**src/rtl/mem_arb_pkg.sv**
```systemverilog
// mem_arb_pkg: shared types for the CPU/VGA data-RAM arbiter
package mem_arb_pkg;
  typedef enum logic [1:0] {IDLE, CPU_RD, VGA_RD} owner_t;
  localparam int STREAK_W = 4;
endpackage

```
**src/rtl/vga_cpu_mem_arbiter.sv**
```systemverilog
// vga_cpu_mem_arbiter: VGA-priority single-port RAM arbiter with CPU starvation guard
module vga_cpu_mem_arbiter
  import mem_arb_pkg::*;
#(
  parameter int ADDR_W = 16,
  parameter int DATA_W = 32,
  parameter int VGA_MAX_STREAK = 4
) (
  input  logic              clk,
  input  logic              rst,
  input  logic              cpu_req,
  input  logic              cpu_we,
  input  logic [ADDR_W-1:0] cpu_addr,
  input  logic [DATA_W-1:0] cpu_wdata,
  output logic              cpu_stall,
  output logic [DATA_W-1:0] cpu_rdata,
  output logic              cpu_rvalid,
  input  logic              vga_req,
  input  logic [ADDR_W-1:0] vga_addr,
  output logic [DATA_W-1:0] vga_rdata,
  output logic              vga_rvalid,
  output logic [ADDR_W-1:0] mem_addr,
  output logic              mem_we,
  output logic [DATA_W-1:0] mem_wdata,
  input  logic [DATA_W-1:0] mem_rdata
);
  localparam logic [STREAK_W-1:0] max_streak = STREAK_W'(VGA_MAX_STREAK);
  logic [STREAK_W-1:0] streak;
  owner_t owner;
  logic gnt_cpu, gnt_vga;
  always_comb begin
    gnt_cpu = cpu_req & (~vga_req | (streak == max_streak));
    gnt_vga = vga_req & ~gnt_cpu;
    cpu_stall = cpu_req & ~gnt_cpu;
    mem_addr = gnt_cpu ? cpu_addr : gnt_vga ? vga_addr : '0;
    mem_we = gnt_cpu & cpu_we & ~rst;
    mem_wdata = gnt_cpu ? cpu_wdata : '0;
  end
  // Streak only counts VGA wins that actually made the CPU wait.
  always_ff @(posedge clk) begin
    if (rst) begin
      streak <= '0;
      owner <= IDLE;
    end else begin
      streak <= (gnt_cpu || !cpu_req) ? '0 : (gnt_vga && streak < max_streak) ? streak + 1'b1 : streak;
      owner <= (gnt_cpu && !cpu_we) ? CPU_RD : gnt_vga ? VGA_RD : IDLE;
    end
  end
  assign cpu_rvalid = (owner == CPU_RD);
  assign vga_rvalid = (owner == VGA_RD);
  assign cpu_rdata = mem_rdata;
  assign vga_rdata = mem_rdata;
endmodule

```
**config.mk**
```make
export PLATFORM = asap7
export DESIGN_NAME = vga_cpu_mem_arbiter
export DESIGN_NICKNAME = d
export VERILOG_FILES = /design/src/rtl/mem_arb_pkg.sv /design/src/rtl/vga_cpu_mem_arbiter.sv
export SDC_FILE = /design/constraint.sdc
export NUM_CORES = 1
export LEC_CHECK = 0
export BUFFER_PORTS_ARGS = -buffer_cell BUFx2_ASAP7_75t_R
export CORE_UTILIZATION = 27
export CORNER = TC
export CTS_BUF_LIST = BUFx4_ASAP7_75t_R BUFx8_ASAP7_75t_R BUFx16f_ASAP7_75t_R
export DETAILED_ROUTE_END_ITERATION = 10
export MAX_ROUTING_LAYER = M5
export PLACE_DENSITY = 0.78
export SYNTH_ARGS = -nofsm -noshare
export SYNTH_HDL_FRONTEND = slang
export SYNTH_SLANG_ARGS = --single-unit
```
**constraint.sdc**
```tcl
# times in ps, capacitances in fF
create_clock -name clk -period 230 [get_ports clk]
set_input_delay 46 -clock clk [delete_from_list [all_inputs] [get_ports clk]]
set_output_delay 46 -clock clk [all_outputs]
set_load 10 [all_outputs]
```
**asap7_excerpts/config.mk**
```make
# Some lines of asap7/config.mk
# A value set with ?= is a default, which the design's own settings replace.
export DONT_USE_CELLS          = *x1p*_ASAP7* *xp*_ASAP7*
export DONT_USE_CELLS          += SDF* ICG*
export IO_PLACER_H             ?= M4
export IO_PLACER_V             ?= M5
export MIN_ROUTING_LAYER       ?= M2
export MIN_CLK_ROUTING_LAYER   ?= M4
export MAX_ROUTING_LAYER       ?= M7
```
**asap7_excerpts/tech.lef**
```lef
# Some lines of asap7/lef/asap7_tech_1x_201209.lef
LAYER M2
  TYPE ROUTING ;
  DIRECTION HORIZONTAL ;
  WIDTH 0.018 ;
  PITCH 0.045 0.036 ;
END M2
LAYER M3
  TYPE ROUTING ;
  DIRECTION VERTICAL ;
  PITCH 0.036 ;
  WIDTH 0.018 ;
END M3
LAYER M4
  TYPE ROUTING ;
  DIRECTION HORIZONTAL ;
  PITCH 0.048 ;
  WIDTH 0.024 ;
END M4
LAYER M5
  TYPE ROUTING ;
  DIRECTION VERTICAL ;
  PITCH 0.048 ;
  WIDTH 0.024 ;
END M5
LAYER M6
  TYPE ROUTING ;
  DIRECTION HORIZONTAL ;
  PITCH 0.064 ;
  WIDTH 0.032 ;
END M6
LAYER M7
  TYPE ROUTING ;
  DIRECTION VERTICAL ;
  PITCH 0.064 ;
  WIDTH 0.032 ;
  TYPE ROUTING ;
  DIRECTION VERTICAL ;
END M7
# Some lines of asap7/lef/asap7sc7p5t_28_R_1x_220121a.lef
SITE asap7sc7p5t
  CLASS CORE ;
  SIZE 0.054 BY 0.270 ;
END asap7sc7p5t
```
**asap7_excerpts/setRC.tcl**
```tcl
# Some lines of asap7/setRC.tcl
# Resistance in kohm and capacitance in fF, per um of wire. Final timing uses extracted values instead.
set_layer_rc -layer M2 -resistance 4.62311E-02 -capacitance 1.84542E-01
set_layer_rc -layer M3 -resistance 3.63251E-02 -capacitance 1.53955E-01
set_layer_rc -layer M4 -resistance 2.03083E-02 -capacitance 1.89434E-01
set_layer_rc -layer M5 -resistance 1.93005E-02 -capacitance 1.71593E-01
set_layer_rc -layer M6 -resistance 1.18619E-02 -capacitance 1.76146E-01
set_layer_rc -layer M7 -resistance 1.25311E-02 -capacitance 1.47030E-01
set_wire_rc -signal -resistance 3.23151E-02 -capacitance 1.73323E-01
set_wire_rc -clock -resistance 5.13971E-02 -capacitance 1.44549E-01
```
**asap7_excerpts/cells.lib**
```liberty
/* Parts of the Liberty data used for synthesis and timing (excerpt, values as in the source). It
   holds, for a selection of cell families, the type with the most total area after synthesis of the
   first run. Some cells of the worst setup path after layout of the first run are included. Some of
   that path's arcs have their delay table, in full. Units and nominal conditions, the same in each
   file, are given once. Other cells, attributes and tables are omitted. */
/* asap7/lib/NLDM/asap7sc7p5t_AO_RVT_TT_nldm_211120.lib.gz */
library (asap7sc7p5t_AO_RVT_TT_nldm_211120) {
  delay_model : table_lookup;
  capacitive_load_unit (1,ff);
  leakage_power_unit : "1pW";
  time_unit : "1ps";
  voltage_unit : "1V";
  input_threshold_pct_fall : 50;
  input_threshold_pct_rise : 50;
  nom_temperature : 25;
  nom_voltage : 0.7;
  output_threshold_pct_fall : 50;
  output_threshold_pct_rise : 50;
  slew_lower_threshold_pct_fall : 10;
  slew_lower_threshold_pct_rise : 10;
  slew_upper_threshold_pct_fall : 90;
  slew_upper_threshold_pct_rise : 90;
  operating_conditions (PVT_0P7V_25C) {
    process : 1;
    temperature : 25;
    voltage : 0.7;
  }
  cell (AO32x1_ASAP7_75t_R) {
    area : 0.11664;
    leakage_power () {
      value : 118.948;
    }
    pin (Y) {
      direction : output;
      function : "(A1 * A2 * A3) + (B1 * B2)";
    }
    pin (A1) {
      direction : input;
      capacitance : 0.502399;
    }
    pin (A2) {
      direction : input;
      capacitance : 0.416872;
    }
    pin (A3) {
      direction : input;
      capacitance : 0.465327;
    }
    pin (B1) {
      direction : input;
      capacitance : 0.443051;
    }
    pin (B2) {
      direction : input;
      capacitance : 0.401133;
    }
  }
}
/* asap7/lib/NLDM/asap7sc7p5t_INVBUF_RVT_TT_nldm_220122.lib.gz */
library (asap7sc7p5t_INVBUF_RVT_TT_nldm_211120) {
  lu_table_template (delay_template_7x7_x1) {
    variable_1 : input_net_transition;
    variable_2 : total_output_net_capacitance;
  }
  cell (BUFx2_ASAP7_75t_R) {
    area : 0.0729;
    leakage_power () {
      value : 136.426;
    }
    pin (Y) {
      direction : output;
      function : "A";
    }
    pin (A) {
      direction : input;
      capacitance : 0.534279;
    }
  }
  cell (BUFx6f_ASAP7_75t_R) {
    area : 0.1458;
    pin (Y) {
      direction : output;
      function : "A";
      timing () {
        related_pin : "A";
        timing_sense : positive_unate;
        timing_type : combinational;
        cell_fall (delay_template_7x7_x1) {
          index_1 ("5, 10, 20, 40, 80, 160, 320");
          index_2 ("2.88, 5.76, 11.52, 23.04, 46.08, 92.16, 184.32");
          values ( \
            "15.8558, 18.1043, 21.8641, 28.5753, 41.4033, 66.7055, 117.228", \
            "17.6858, 19.9362, 23.7036, 30.4251, 43.2495, 68.5685, 119.083", \
            "21.2604, 23.4789, 27.2467, 33.9522, 46.7578, 72.028, 122.543", \
            "27.2737, 29.6023, 33.501, 40.2615, 53.0502, 78.4474, 128.971", \
            "35.5785, 38.1133, 42.1747, 49.1103, 61.9839, 87.2891, 137.748", \
            "46.8189, 49.6562, 54.0969, 61.3466, 74.2953, 99.6163, 150.213", \
            "62.2754, 65.5446, 70.569, 78.3292, 91.6669, 116.761, 167" \
          );
        }
      }
    }
    pin (A) {
      direction : input;
      capacitance : 1.20287;
    }
  }
}
/* asap7/lib/NLDM/asap7sc7p5t_SIMPLE_RVT_TT_nldm_211120.lib.gz */
library (asap7sc7p5t_SIMPLE_RVT_TT_nldm_211120) {
  lu_table_template (delay_template_7x7_x1) {
    variable_1 : input_net_transition;
    variable_2 : total_output_net_capacitance;
  }
  cell (AND3x1_ASAP7_75t_R) {
    area : 0.08748;
    leakage_power () {
      value : 100.76;
    }
    pin (Y) {
      direction : output;
      function : "(A * B * C)";
    }
    pin (A) {
      direction : input;
      capacitance : 0.589755;
    }
    pin (B) {
      direction : input;
      capacitance : 0.553015;
    }
    pin (C) {
      direction : input;
      capacitance : 0.55229;
    }
  }
  cell (NAND2x2_ASAP7_75t_R) {
    area : 0.1458;
    pin (Y) {
      direction : output;
      function : "(!A) + (!B)";
      timing () {
        related_pin : "A";
        timing_sense : negative_unate;
        timing_type : combinational;
        cell_fall (delay_template_7x7_x1) {
          index_1 ("5, 10, 20, 40, 80, 160, 320");
          index_2 ("1.44, 2.88, 5.76, 11.52, 23.04, 46.08, 92.16");
          values ( \
            "7.44226, 9.55739, 13.724, 22.0059, 38.5354, 71.5759, 137.668", \
            "8.75903, 10.8969, 15.0795, 23.3684, 39.9211, 72.9752, 139.046", \
            "10.524, 13.0343, 17.5274, 25.8367, 42.3793, 75.4706, 141.546", \
            "13.0704, 16.1821, 21.4643, 30.6183, 47.2899, 80.4041, 146.417", \
            "16.0607, 20.2998, 27.0578, 38.0637, 56.6664, 90.0525, 155.718", \
            "18.7953, 24.8894, 34.2498, 48.8534, 71.4222, 108.513, 175.372", \
            "19.6311, 28.3298, 41.7867, 62.012, 92.0841, 137.895, 212.646" \
          );
        }
      }
    }
    pin (A) {
      direction : input;
      capacitance : 1.92205;
    }
    pin (B) {
      direction : input;
      capacitance : 2.03952;
    }
  }
}
```
# Word-level counts from Yosys, hierarchy flattened
# Index checks and enable logic that the tools add are counted.
dict set report totals {
  output_inout_bits 116
  elab_cells 29
  reg_bits 6
  inputBits 101
}
dict set report op_classes {
  bitwise 9
  n_eq_ne 3
  magnitude_cmp 1
  mux 5
  add_sub_neg 1
  n_reduce_logical 7
}
# operator n
set op_table {}
lappend op_table {{$mux 16} 2}
lappend op_table {{$mux 32} 1}
lappend op_table {{$and 1x1->1} 5}
lappend op_table {{$add 4x1->4 const B} 1}
lappend op_table {{$eq 4x3->1 const B} 1}
lappend op_table {{$lt 4x3->1 const B} 1}
lappend op_table {{$reduce_or 2->1} 2}
lappend op_table {{$not 1->1} 3}
lappend op_table {{$eq 2x1->1 const B} 1}
lappend op_table {{$eq 2x2->1 const B} 1}
lappend op_table {{$logic_and 1x1->1} 2}
lappend op_table {{$logic_not 1->1} 2}
lappend op_table {{$mux 2} 1}
lappend op_table {{$logic_or 1x1->1} 1}
lappend op_table {{$mux 1} 1}
lappend op_table {{$or 1x1->1} 1}

# Logic depth before layout (Yosys ltp)
# Gate-level depths: netlist of the first run.
dict set report logic_depth {
  depth_word 7
  mapped_depth 4
  ltp_nobuf 3
}

# Least setup slack after synthesis of the first run
# Ideal clock, no wire load.
dict set report synth_path {
  path_type {register to output}
  start {reg streak[3]}
  end {out mem_addr[10]}
  arrival_time_ps 223.2
  stages_incl_launch_ff 5
  slack_ps -39.2
  required_ps 184.0
  n_path_buf 1
  path_cell_list {DFFHQNx1 NAND2x2 OR4x2 BUFx6f AO32x1}
}
dict set report synth_between {
  elab_chain_cells 7
}
# element line_no
set synth_lines {}
lappend synth_lines {{start, declared} vga_cpu_mem_arbiter.sv:28} ;# logic [STREAK_W-1:0] streak;
lappend synth_lines {{start signal, assigned} vga_cpu_mem_arbiter.sv:45} ;# streak <= (gnt_cpu || !cpu_req) ? '0 : (gnt_vga && streak < max_streak) ? streak + 1'b1 : streak;
lappend synth_lines {{$eq 4x3->1 (*)} vga_cpu_mem_arbiter.sv:32} ;# gnt_cpu = cpu_req & (~vga_req | (streak == max_streak));
lappend synth_lines {{$or 1x1->1 (*)} vga_cpu_mem_arbiter.sv:32}
lappend synth_lines {{$and 1x1->1 (*)} vga_cpu_mem_arbiter.sv:32}
lappend synth_lines {{$not 1->1} vga_cpu_mem_arbiter.sv:33} ;# gnt_vga = vga_req & ~gnt_cpu;
lappend synth_lines {{$and 1x1->1} vga_cpu_mem_arbiter.sv:33}
lappend synth_lines {{$mux 16} vga_cpu_mem_arbiter.sv:35} ;# mem_addr = gnt_cpu ? cpu_addr : gnt_vga ? vga_addr : '0;
lappend synth_lines {{$mux 16 (*)} vga_cpu_mem_arbiter.sv:35}
lappend synth_lines {{end, declared} vga_cpu_mem_arbiter.sv:22} ;# output logic [ADDR_W-1:0] mem_addr,
# Mark *: on every way between the ends. The rest lies on a longest branch, timed or not.

# Worst setup path in the final report of the first run
dict set report layout_path {
  start {reg streak[3]}
  end {out mem_addr[5]}
}
# Same word-level chain as after synthesis.

# Use of the excerpt's cells after synthesis of the first run
# lib_cell n area_um2
set synth_cells_by_type {}
lappend synth_cells_by_type {BUFx2 76 5.540}
lappend synth_cells_by_type {AND3x1 35 3.062}
lappend synth_cells_by_type {AO32x1 16 1.866}
lappend synth_cells_by_type {BUFx6f 1 0.146}
lappend synth_cells_by_type {NAND2x2 1 0.146}
lappend synth_cells_by_type {{other types (14)} 48 5.584}
lappend synth_cells_by_type {{all cells} 177 16.344}

# Cell delays on the worst setup path of the routed design of the first run
# With extracted wires. A load is pins plus wire; the timer also models wire resistance, so a delay can differ from the table's value at that load.
dict set report layout_launch {
  path_type {register to output}
  launch_clk_at_ps 44.7
}
# lib_cell pins edge_in_out wire_delay_in_ps input_slew_ps fanout load_fF arc_delay_ps t_out_ps
set layout_path_arcs {}
lappend layout_path_arcs {DFFHQNx1 CLK->QN rise->rise 0.0 10.8 2 1.71 55.2 99.9}
lappend layout_path_arcs {BUFx3 A->Y rise->rise 0.1 27.2 2 2.95 24.6 124.6}
lappend layout_path_arcs {NAND2x2 A->Y rise->fall 0.5 13.7 3 2.60 11.1 136.3}
lappend layout_path_arcs {OR4x2 A->Y fall->fall 0.3 12.9 8 5.00 52.0 188.6}
lappend layout_path_arcs {AO32x2 A3->Y fall->fall 0.4 31.3 1 1.32 43.7 232.7}
lappend layout_path_arcs {BUFx6f A->Y fall->fall 0.1 14.0 1 10.39 23.6 256.5}
dict set report layout_path_end {
  arrival_time_ps 257.8
  required_ps 184.0
  slack_ps -73.8
}

==> results of run 1 <==
==> cells in the mapped netlist <==
cell type	count
BUFx2	76
AND3x1	35
AND2x2	20
AO32x1	16
INVx1	8
DFFHQNx1	6
AND4x1	3
OA211x2	2
AND4x2	1
AO21x1	1
AO31x2	1
BUFx6f	1
INVx2	1
NAND2x2	1
NOR2x1	1
OA31x2	1
OR4x2	1
OR5x1	1
XNOR2x2	1
==> metal layers <==
metal | vias to the layer above | part of all wire | wire, µm
M1 | 695 | - | -
M6 | 0 | 0 | 0
M2 | 908 | 0.31 | 220
M7 | - | 0 | 0
M3 | 172 | 0.46 | 321
M4 | 158 | 0.11 | 76
M5 | 0 | 0.12 | 83
==> kinds of logic (layout without fill, tap and decap cells) <==
| family | after synthesis | after routing | share of synthesized area |
|---|---|---|---|
| DFF | 6 | 6 | 0.107 |
| xor gates and xnor gates | 1 | 1 | 0.00981 |
| buffers and inverters | 86 | 156 | 0.373 |
| AOI/OAI and AO/OA | 21 | 21 | 0.161 |
| and+or+nand+nor | 63 | 64 | 0.349 |
==> power by group <==
group          internal, W  total [W]  switching, W
combinational    0.0000900   0.000179     0.0000892
sequential       0.0000318  0.0000321   0.000000300
clock            0.0000232  0.0000337     0.0000105
total             0.000145   0.000245      0.000100
==> layout make-up <==
| class | instances | area [µm²] |
|---|---|---|
| Fill cell | 271 | 22.8 |
| Timing Repair Buffer | 144 | 18.8 |
| Sequential cell | 6 | 1.75 |
| Inverter | 9 | 0.408 |
| Clock buffer | 3 | 0.306 |
| Tap cell | 56 | 1.63 |
| Multi-Input combinational cell | 86 | 12.7 |
==> cell usage in the layout (no fill, tap or decap), drive strengths merged, types with 2 or more instances in the layout <==
master and count:
AND3 35, BUF 147, AND4 4, DFFHQN 6
AND2 20, OA211 2, AO32 16, OR4 2
INV 9
==> what timing repair did <==
action / in CTS / in global routing
setup buffers: 8 / 0
cloned: 3 / 1
pin swaps: 12 / 1
endpoints found under the setup margin: 50 / 50
gates resized for setup: 188 / 4
==> per-stage QoR <==
stage	total power [W]	hold slack, ps	cells	setup slack, ps	cell area (µm²)
floorplan	0.000212	53.5	177	-27.3	20.7
global placement	0.000167	72.0	289	-46.7	26.4
detailed placement	0.000168	72.3	289	-47.9	26.4
CTS	0.000243	24.3	303	-70.5	35.2
global route	0.000251	24.6	304	-78.8	35.5
finish	0.000245	24.3	304	-73.8	35.5
==> state kept, by name, summed over array words and instances (netlist names) <==
signal	count
owner	2
streak	4
==> how the worst max path moves through the flow <==
stage,from,to,cells after the start
finish,streak[3],mem_addr[5],5
floorplan,streak[3],mem_addr[10],4
global placement,streak[3],mem_addr[4],4
CTS,streak[3],mem_addr[8],5
global route,streak[3],mem_addr[8],5
detailed placement,streak[3],mem_addr[3],4
==> tightest hold or removal path, delay by kind of cell <==
kind / cells / cell delay [ps]
buffers and inverters: 2 / 21
and+or+nand+nor: 1 / 14
==> results_dict.tcl, run 1 <==
set metrics [dict create \
    status "complete, but fails checks" \
    violations "negative setup slack" \
    r2r_end "streak[1]" \
    synthDistinctLibCells 19 \
    synth_nets 278 \
    cts_tree "built" \
    cp-start-kind "register" \
    critPathBufInv 2 \
    cp-end-kind "output pin" \
    p_leak_nw 48.0 \
    synth_top_area_cell "BUFx2" \
    r2r_cells 7 \
    m4_usage 0.0415 \
    hp-start "cpu_we" \
    fin_crit_ps 304 \
    drtAntennaViolNets 0 \
    slew_headroom 0.798 \
    cts_max_level 1 \
    syn_inst 177 \
    wl_um 701 \
    drt-vias-per-instance 6.36 \
    drive_gt1_frac 0.911 \
    grtUsageTotal 0.113 \
    crit_fanout 8 \
    netlist_top_cells_area "BUFx2 34%, AND3x1 19%, AO32x1 11%" \
    drc 0 \
    ys_warn_count 1 \
    ctsHoldBuffers 0 \
    rsz0062_at_grt "true" \
    grt_start_max_net_pins 27 \
    min_path_type "in -> reg" \
    wl_per_cell_um 2.31 \
    maxSlewViolCount 0 \
    rows 28 \
    avgSynthCellArea_um2 0.0923 \
    post-route-period-util 1.32 \
    hpwl_um 462 \
    ios 217 \
    grt.busiest_layer "M3" \
    setup_ws_ps -73.8 \
    gp_congestion 0.573 \
    drt_iter0_drc 10 \
    tritoncts_num_sinks 6 \
    die-area_um2 95.6 \
    gr-total-overflow 0 \
    vias 1933 \
    n_antenna_cell 0 \
    clock_path_buffers 2 \
    critPathTopFamily "simple AND/OR/NAND/NOR gates" \
    worst_pin_slew_ps 64.7 \
    die_x_um 9.78 \
    coreArea_um2 58.4 \
    grt_pass1_vias 1976 \
    syn2layout_area_growth_pct 117 \
    final_util 0.609 \
    clk_latency_ps 45 \
    drt-pass1-iter-count 2 \
    min_path_cells 3 \
    r2r_slack_ps 11 \
    maxCapViolations 0 \
    ys_seq_elements 6 \
    r2r_start "streak[3]" \
    required_ps 184 \
    synth_top_area_frac 0.339 \
    power.density_nw_per_um2 6900 \
    cts_made_buffers 3 \
    cp_cell_sequence "BUFx3, NAND2x2, OR4x2, AO32x2, BUFx6f" \
    ir_worst_vdd_mv 1.76 \
    grt_pass1_wl_um 1050 \
    worstPathArrival_ps 258 \
    use_m3 0.175 \
    clockRootBuffer "BUFx4" \
    slowest_delay_ps 55 \
    finalHoldViolCount 0 \
    hold_path_end "owner[0]" \
    slowest_stage "DFFHQNx1" \
    ys_seq_area_frac 0.107 \
    initial_utilization 0.280 \
    portBuffers 120 \
    worstSetupPathType "reg -> out" \
    skew_ps 0.994 \
    synth_area_um2 16.3 \
    setup_viol 50 \
    layout.nets 351 \
    setup_tns_ps -3369 \
    die_h_um 9.78 \
    fmax_ghz 3.29 \
    use_m2 0.152 \
    clk_pin_slew_ps 11 \
]
No activity file was read; power rests on OpenSTA's default activity.
==> inputs of run 2 (changes only) <==
==> constraint.sdc (replaced) <==
# times in ps, capacitances in fF
create_clock -name clk -period 230 [get_ports clk]
set_input_delay 34.5 -clock clk [delete_from_list [all_inputs] [get_ports clk]]
set_output_delay 34.5 -clock clk [all_outputs]
set_load 10 [all_outputs]
==> run 2 against run 1 <==
Against the previous run:
- the run still ends with negative setup slack unresolved
- maximum frequency grew 4.5%
- critical endpoint is now mem_addr[12]
- largest cell class unchanged
- largest power group unchanged
- global-route usage down 1.9 points
- non-clock buffer count is 1 higher
==> results_dict.tcl, run 2 (synthesis results as in run 1) <==
set metrics [dict create \
    clock_path_buffers 2 \
    cts_max_level 1 \
    setup_viol 50 \
    n_antenna_cell 0 \
    status "complete, but fails checks" \
    wl_per_cell_um 2.18 \
    min_path_type "in -> reg" \
    finalHoldViolCount 0 \
    ctsHoldBuffers 0 \
    maxSlewViolCount 0 \
    largest_reg_flops 4 \
    clk_pin_slew_ps 11 \
    hold_slack_ps 14.5 \
    drtAntennaViolNets 0 \
    drt-pass1-iter-count 2 \
    grt_pass1_vias 1894 \
    cp-end-kind "output pin" \
    ir_worst_vdd_mv 2.65 \
    top_regs "streak: 4 flops, owner: 2 flops" \
    violations "negative setup slack" \
    gr-total-overflow 0 \
    initial_utilization 0.280 \
    portBuffers 120 \
    skew_ps 0.910 \
    slew_headroom 0.784 \
    seq_area_um2 1.76 \
    crit_fanout 8 \
    grtUsageTotal 0.0937 \
    stdcell_count 306 \
    drt-vias-per-instance 6.19 \
    cts_tree "built" \
    fillers 253 \
    worstSetupPathType "reg -> out" \
    setup_ws_ps -60.7 \
    cp-start-kind "register" \
    multi_input_area_um2 12.9 \
    worst_pin_slew_ps 69.1 \
    m4_usage 0.0377 \
    wl_um 666 \
    largest-register "streak" \
    maxCapViolations 0 \
    clk_latency_ps 45 \
    fmax_ghz 3.44 \
    worstPathArrival_ps 256 \
    post-place-cells 293 \
    hpwl_um 445 \
    grt_pass1_wl_um 882 \
    syn2layout_area_growth_pct 116 \
    drc 0 \
    gp_congestion 0.615 \
    clockRootBuffer "BUFx4" \
    layout.nets 353 \
    die-area_um2 95.6 \
    vias 1894 \
    fin_crit_ps 291 \
    grt_start_max_net_pins 37 \
    drt_iter0_drc 18 \
    final_common_cell "BUFx2" \
    required_ps 196 \
    setup_tns_ps -2596 \
    cts_made_buffers 3 \
    grt.busiest_layer "M2" \
    coreArea_um2 58.4 \
    rows 28 \
    rsz0062_at_grt "true" \
    ios 217 \
    power.density_nw_per_um2 6860 \
    use_m2 0.138 \
    pre_cts_ws_ps -37.3 \
    die_h_um 9.78 \
    die_x_um 9.78 \
    post-route-period-util 1.26 \
    final_cell_mix "70 x BUFx2, 32 x AND3x4, 29 x BUFx12f" \
    p_leak_nw 46.7 \
    drive_gt1_frac 0.916 \
    use_m3 0.129 \
    tritoncts_num_sinks 6 \
]
==> run 2: cell count changes in the layout (fill, tap and decap cells not counted), sizes merged <==
cell,before,now
BUF,147,148
AO31,1,2
==> run 2: critical path, cell delays in order, from the launching register on <==
cell,delay (ps)
DFFHQNx1,58
BUFx3,27
OR4x2,56
AO32x2,44
BUFx6f,24
==> run 2: final cells by class <==
class                   count  area share
repair buffers            145       0.519
multi-input cells          87       0.364
flip-flops and latches      6      0.0499
well taps                  56      0.0462
inverters                   9      0.0120
clock buffers               3     0.00866
==> run 2: through the flow <==
| step | utilization | instance area [µm²] | total power (W) |
|---|---|---|---|
| 2_1_floorplan | - | 20.3 | 0.000210 |
| 3_3_place_gp | 0.457 | 26.7 | 0.000167 |
| 3_5_place_dp | 0.457 | 26.7 | 0.000168 |
| 4_1_cts | 0.516 | 30.1 | 0.000220 |
| 5_1_grt | 0.605 | 35.3 | 0.000249 |
| 6_report | 0.605 | 35.3 | 0.000243 |
==> run 2: where the power goes <==
part / leakage, nW / internal [W] / switching, W / total [W]
clock: 0.358 / 0.0000232 / 0.0000103 / 0.0000335
combinational: 44.9 / 0.0000884 / 0.0000884 / 0.000177
sequential: 1.38 / 0.0000319 / 0.000000468 / 0.0000324
total: 46.7 / 0.000143 / 0.0000991 / 0.000243
==> run 2: worst paths after layout <==
check / start / end / slack, ps / cells after the start
setup reg to reg: streak[1] / owner[1] / 30 / 6
hold reg to reg: streak[2] / owner[0] / 101 / 3
hold / removal: cpu_we / owner[0] / 14 / 3
setup / recovery: streak[2] / mem_addr[12] / -61 / 4
==> run 2: what timing repair did <==
action | 4_1_cts | 5_1_grt
endpoints found under the setup margin | 50 | 50
gates cloned | 3 | 1
gates resized for setup | 98 | 88
setup buffers | 5 | 3
pin swaps | 11 | 22
==> run 2: routing by layer <==
metal / up-vias / routed length, µm
M7: - / 0
M6: 0 / 0
M5: 0 / 62
M4: 135 / 77
M3: 169 / 314
M2: 888 / 211
M1: 702 / -
==> inputs of run 3 (changes only) <==
CAP_MARGIN = 15   (was default)
CORE_UTILIZATION = 33   (was 27)
PLACE_DENSITY = 0.89   (was 0.78)
clock period = 350 ps   (was 230 ps; I/O delays follow)
==> run 3 against run 2 <==
Against the previous run:
- the run now ends clean
- total power decreased by 50%
- setup slack improved by 80 ps
- wire length decreased by 26%
- global-route usage decreased by 0.24 points
- flip-flop and latch count unchanged
- clock skew increased by 0.28 ps
- combinational power decreased by 56%
- die area decreased by 15%
- design area decreased by 38%
- first-iteration DRC count increased to 2.8 times the previous value
- sequential power decreased by 35%
- clock power decreased by 32%
==> results_dict.tcl, run 3 (synthesis results as in run 1) <==
set metrics [dict create \
    status "finished, final reports clean" \
    design_power_total_w 0.000122 \
    wl_m4_um 88 \
    hpwl_um 403 \
    rows 25 \
    drt-pass1-iter-count 2 \
    critPathBufInv 2 \
    setup_viol 0 \
    seq_area_um2 1.75 \
    ios 217 \
    final_common_cell "BUFx2" \
    topRoutingLayerUsed "M5" \
    grtUsageTotal 0.0913 \
    worstSetupPathType "reg -> out" \
    syn2layout_area_growth_pct 34.5 \
    largest-register "streak" \
    cts_made_buffers 3 \
    worstPathArrival_ps 278 \
    drive_gt1_frac 0.693 \
    coreArea_um2 47.0 \
    crit_fanout 16 \
    finalHoldViolCount 0 \
    ir_worst_vdd_mv 1.40 \
    clk_pin_slew_ps 12 \
    drc 0 \
    grt_pass1_vias 1633 \
    maxCapViolations 0 \
    fin_crit_ps 331 \
    rsz0062_at_grt "false" \
    drt_iter0_drc 51 \
    min_path_type "in -> reg" \
    final_cell_mix "120 x BUFx2, 35 x AND3x1, 20 x AND2x2" \
    cp-end-kind "output pin" \
    post-route-period-util 0.945 \
    wl_per_cell_um 1.76 \
    tritoncts_num_sinks 6 \
    skew_ps 1.19 \
    clk_latency_ps 45 \
    largest_reg_flops 4 \
    grt_start_max_net_pins 53 \
    drtAntennaViolNets 0 \
    portBuffers 120 \
    wl_m2_um 160 \
    wl_m3_um 187 \
    grt_pass1_wl_um 728 \
    die_h_um 9.04 \
    r2r_slack_ps 150 \
    fmax_ghz 3.02 \
    cts_max_level 1 \
    power.density_nw_per_um2 5540 \
    final_util 0.468 \
    vias 1737 \
    multi_input_area_um2 8.50 \
    layout.nets 334 \
    clock_path_buffers 2 \
    slew_headroom 0.778 \
    slowest_delay_ps 68 \
    wl_um 495 \
    maxSlewViolCount 0 \
    critPathTopFamily "flip-flops" \
    slowest_stage "DFFHQNx1" \
    worst_pin_slew_ps 71.0 \
    fillers 262 \
    gp_congestion 0.614 \
    initial_utilization 0.348 \
    n_antenna_cell 0 \
    drt-vias-per-instance 6.18 \
    cts_tree "built" \
    required_ps 298 \
    setup_tns_ps 0 \
    top_regs "streak: 4 flops, owner: 2 flops" \
    gr-total-overflow 0 \
    die_x_um 9.04 \
    p_leak_nw 19.9 \
    cp-start-kind "register" \
    die-area_um2 81.7 \
    clockRootBuffer "BUFx4" \
    cp_cell_sequence "INVx2, OR4x2, AO32x1, BUFx2" \
]
run 3: changes by cell type in the layout (fill, tap and decap cells not counted), sizes merged:
cell,change
AO31,-1
BUF,-17
OR4,-1
run 3: routing by layer:
layer	global-route usage	vias to the layer above
M1	-	658
M2	0.131	781
M3	0.111	153
M4	0.0547	145
M5	0.0562	0
M6	-	0
M7	-	-
run 3: through the flow:
step,hold slack [ps],area [µm²],setup slack (ps),cells
after floorplan,60.0,16.3,74.3,177
after global placement,78.4,21.3,49.3,274
after detailed placement,78.8,21.3,44.5,274
after CTS,29.9,21.8,4.43,279
after global routing,30.6,22.0,12.8,281
final,29.8,22.0,19.2,281
run 3: path summary, 6_finish.rpt:
| check | depth (start not counted) | end | from |
|---|---|---|---|
| setup reg to reg | 4 | owner[0] | streak[1] |
| hold reg to reg | 2 | streak[0] | streak[2] |
| setup / recovery | 4 | mem_addr[12] | streak[0] |
| hold / removal | 3 | owner[0] | cpu_we |
run 3: report_power, final:
part / switching (W) / leakage, nW / total [W] / internal [W]
registers: 0.000000324 / 1.32 / 0.0000212 / 0.0000209
logic: 0.0000490 / 18.2 / 0.0000776 / 0.0000286
clock network: 0.00000766 / 0.358 / 0.0000229 / 0.0000153
run 3: worst min-delay path: stages:
cell	delay, ps
BUFx2	14
INVx1	6
AND4x1	14
run 3: what timing repair did:
action                                  4_1_cts  5_1_grt
endpoints found under the setup margin       32       32
hold buffers                                  0        0
resized for setup                             2        0
setup buffers                                 2        2
pin swaps                                     0        1
run 3: cell type report:
type	instances	area share
multi-input combinational	85	0.387
timing repair buffer	128	0.435
sequential	6	0.0796
inverter	9	0.0186
clock buffer	3	0.0139
tap	50	0.0663
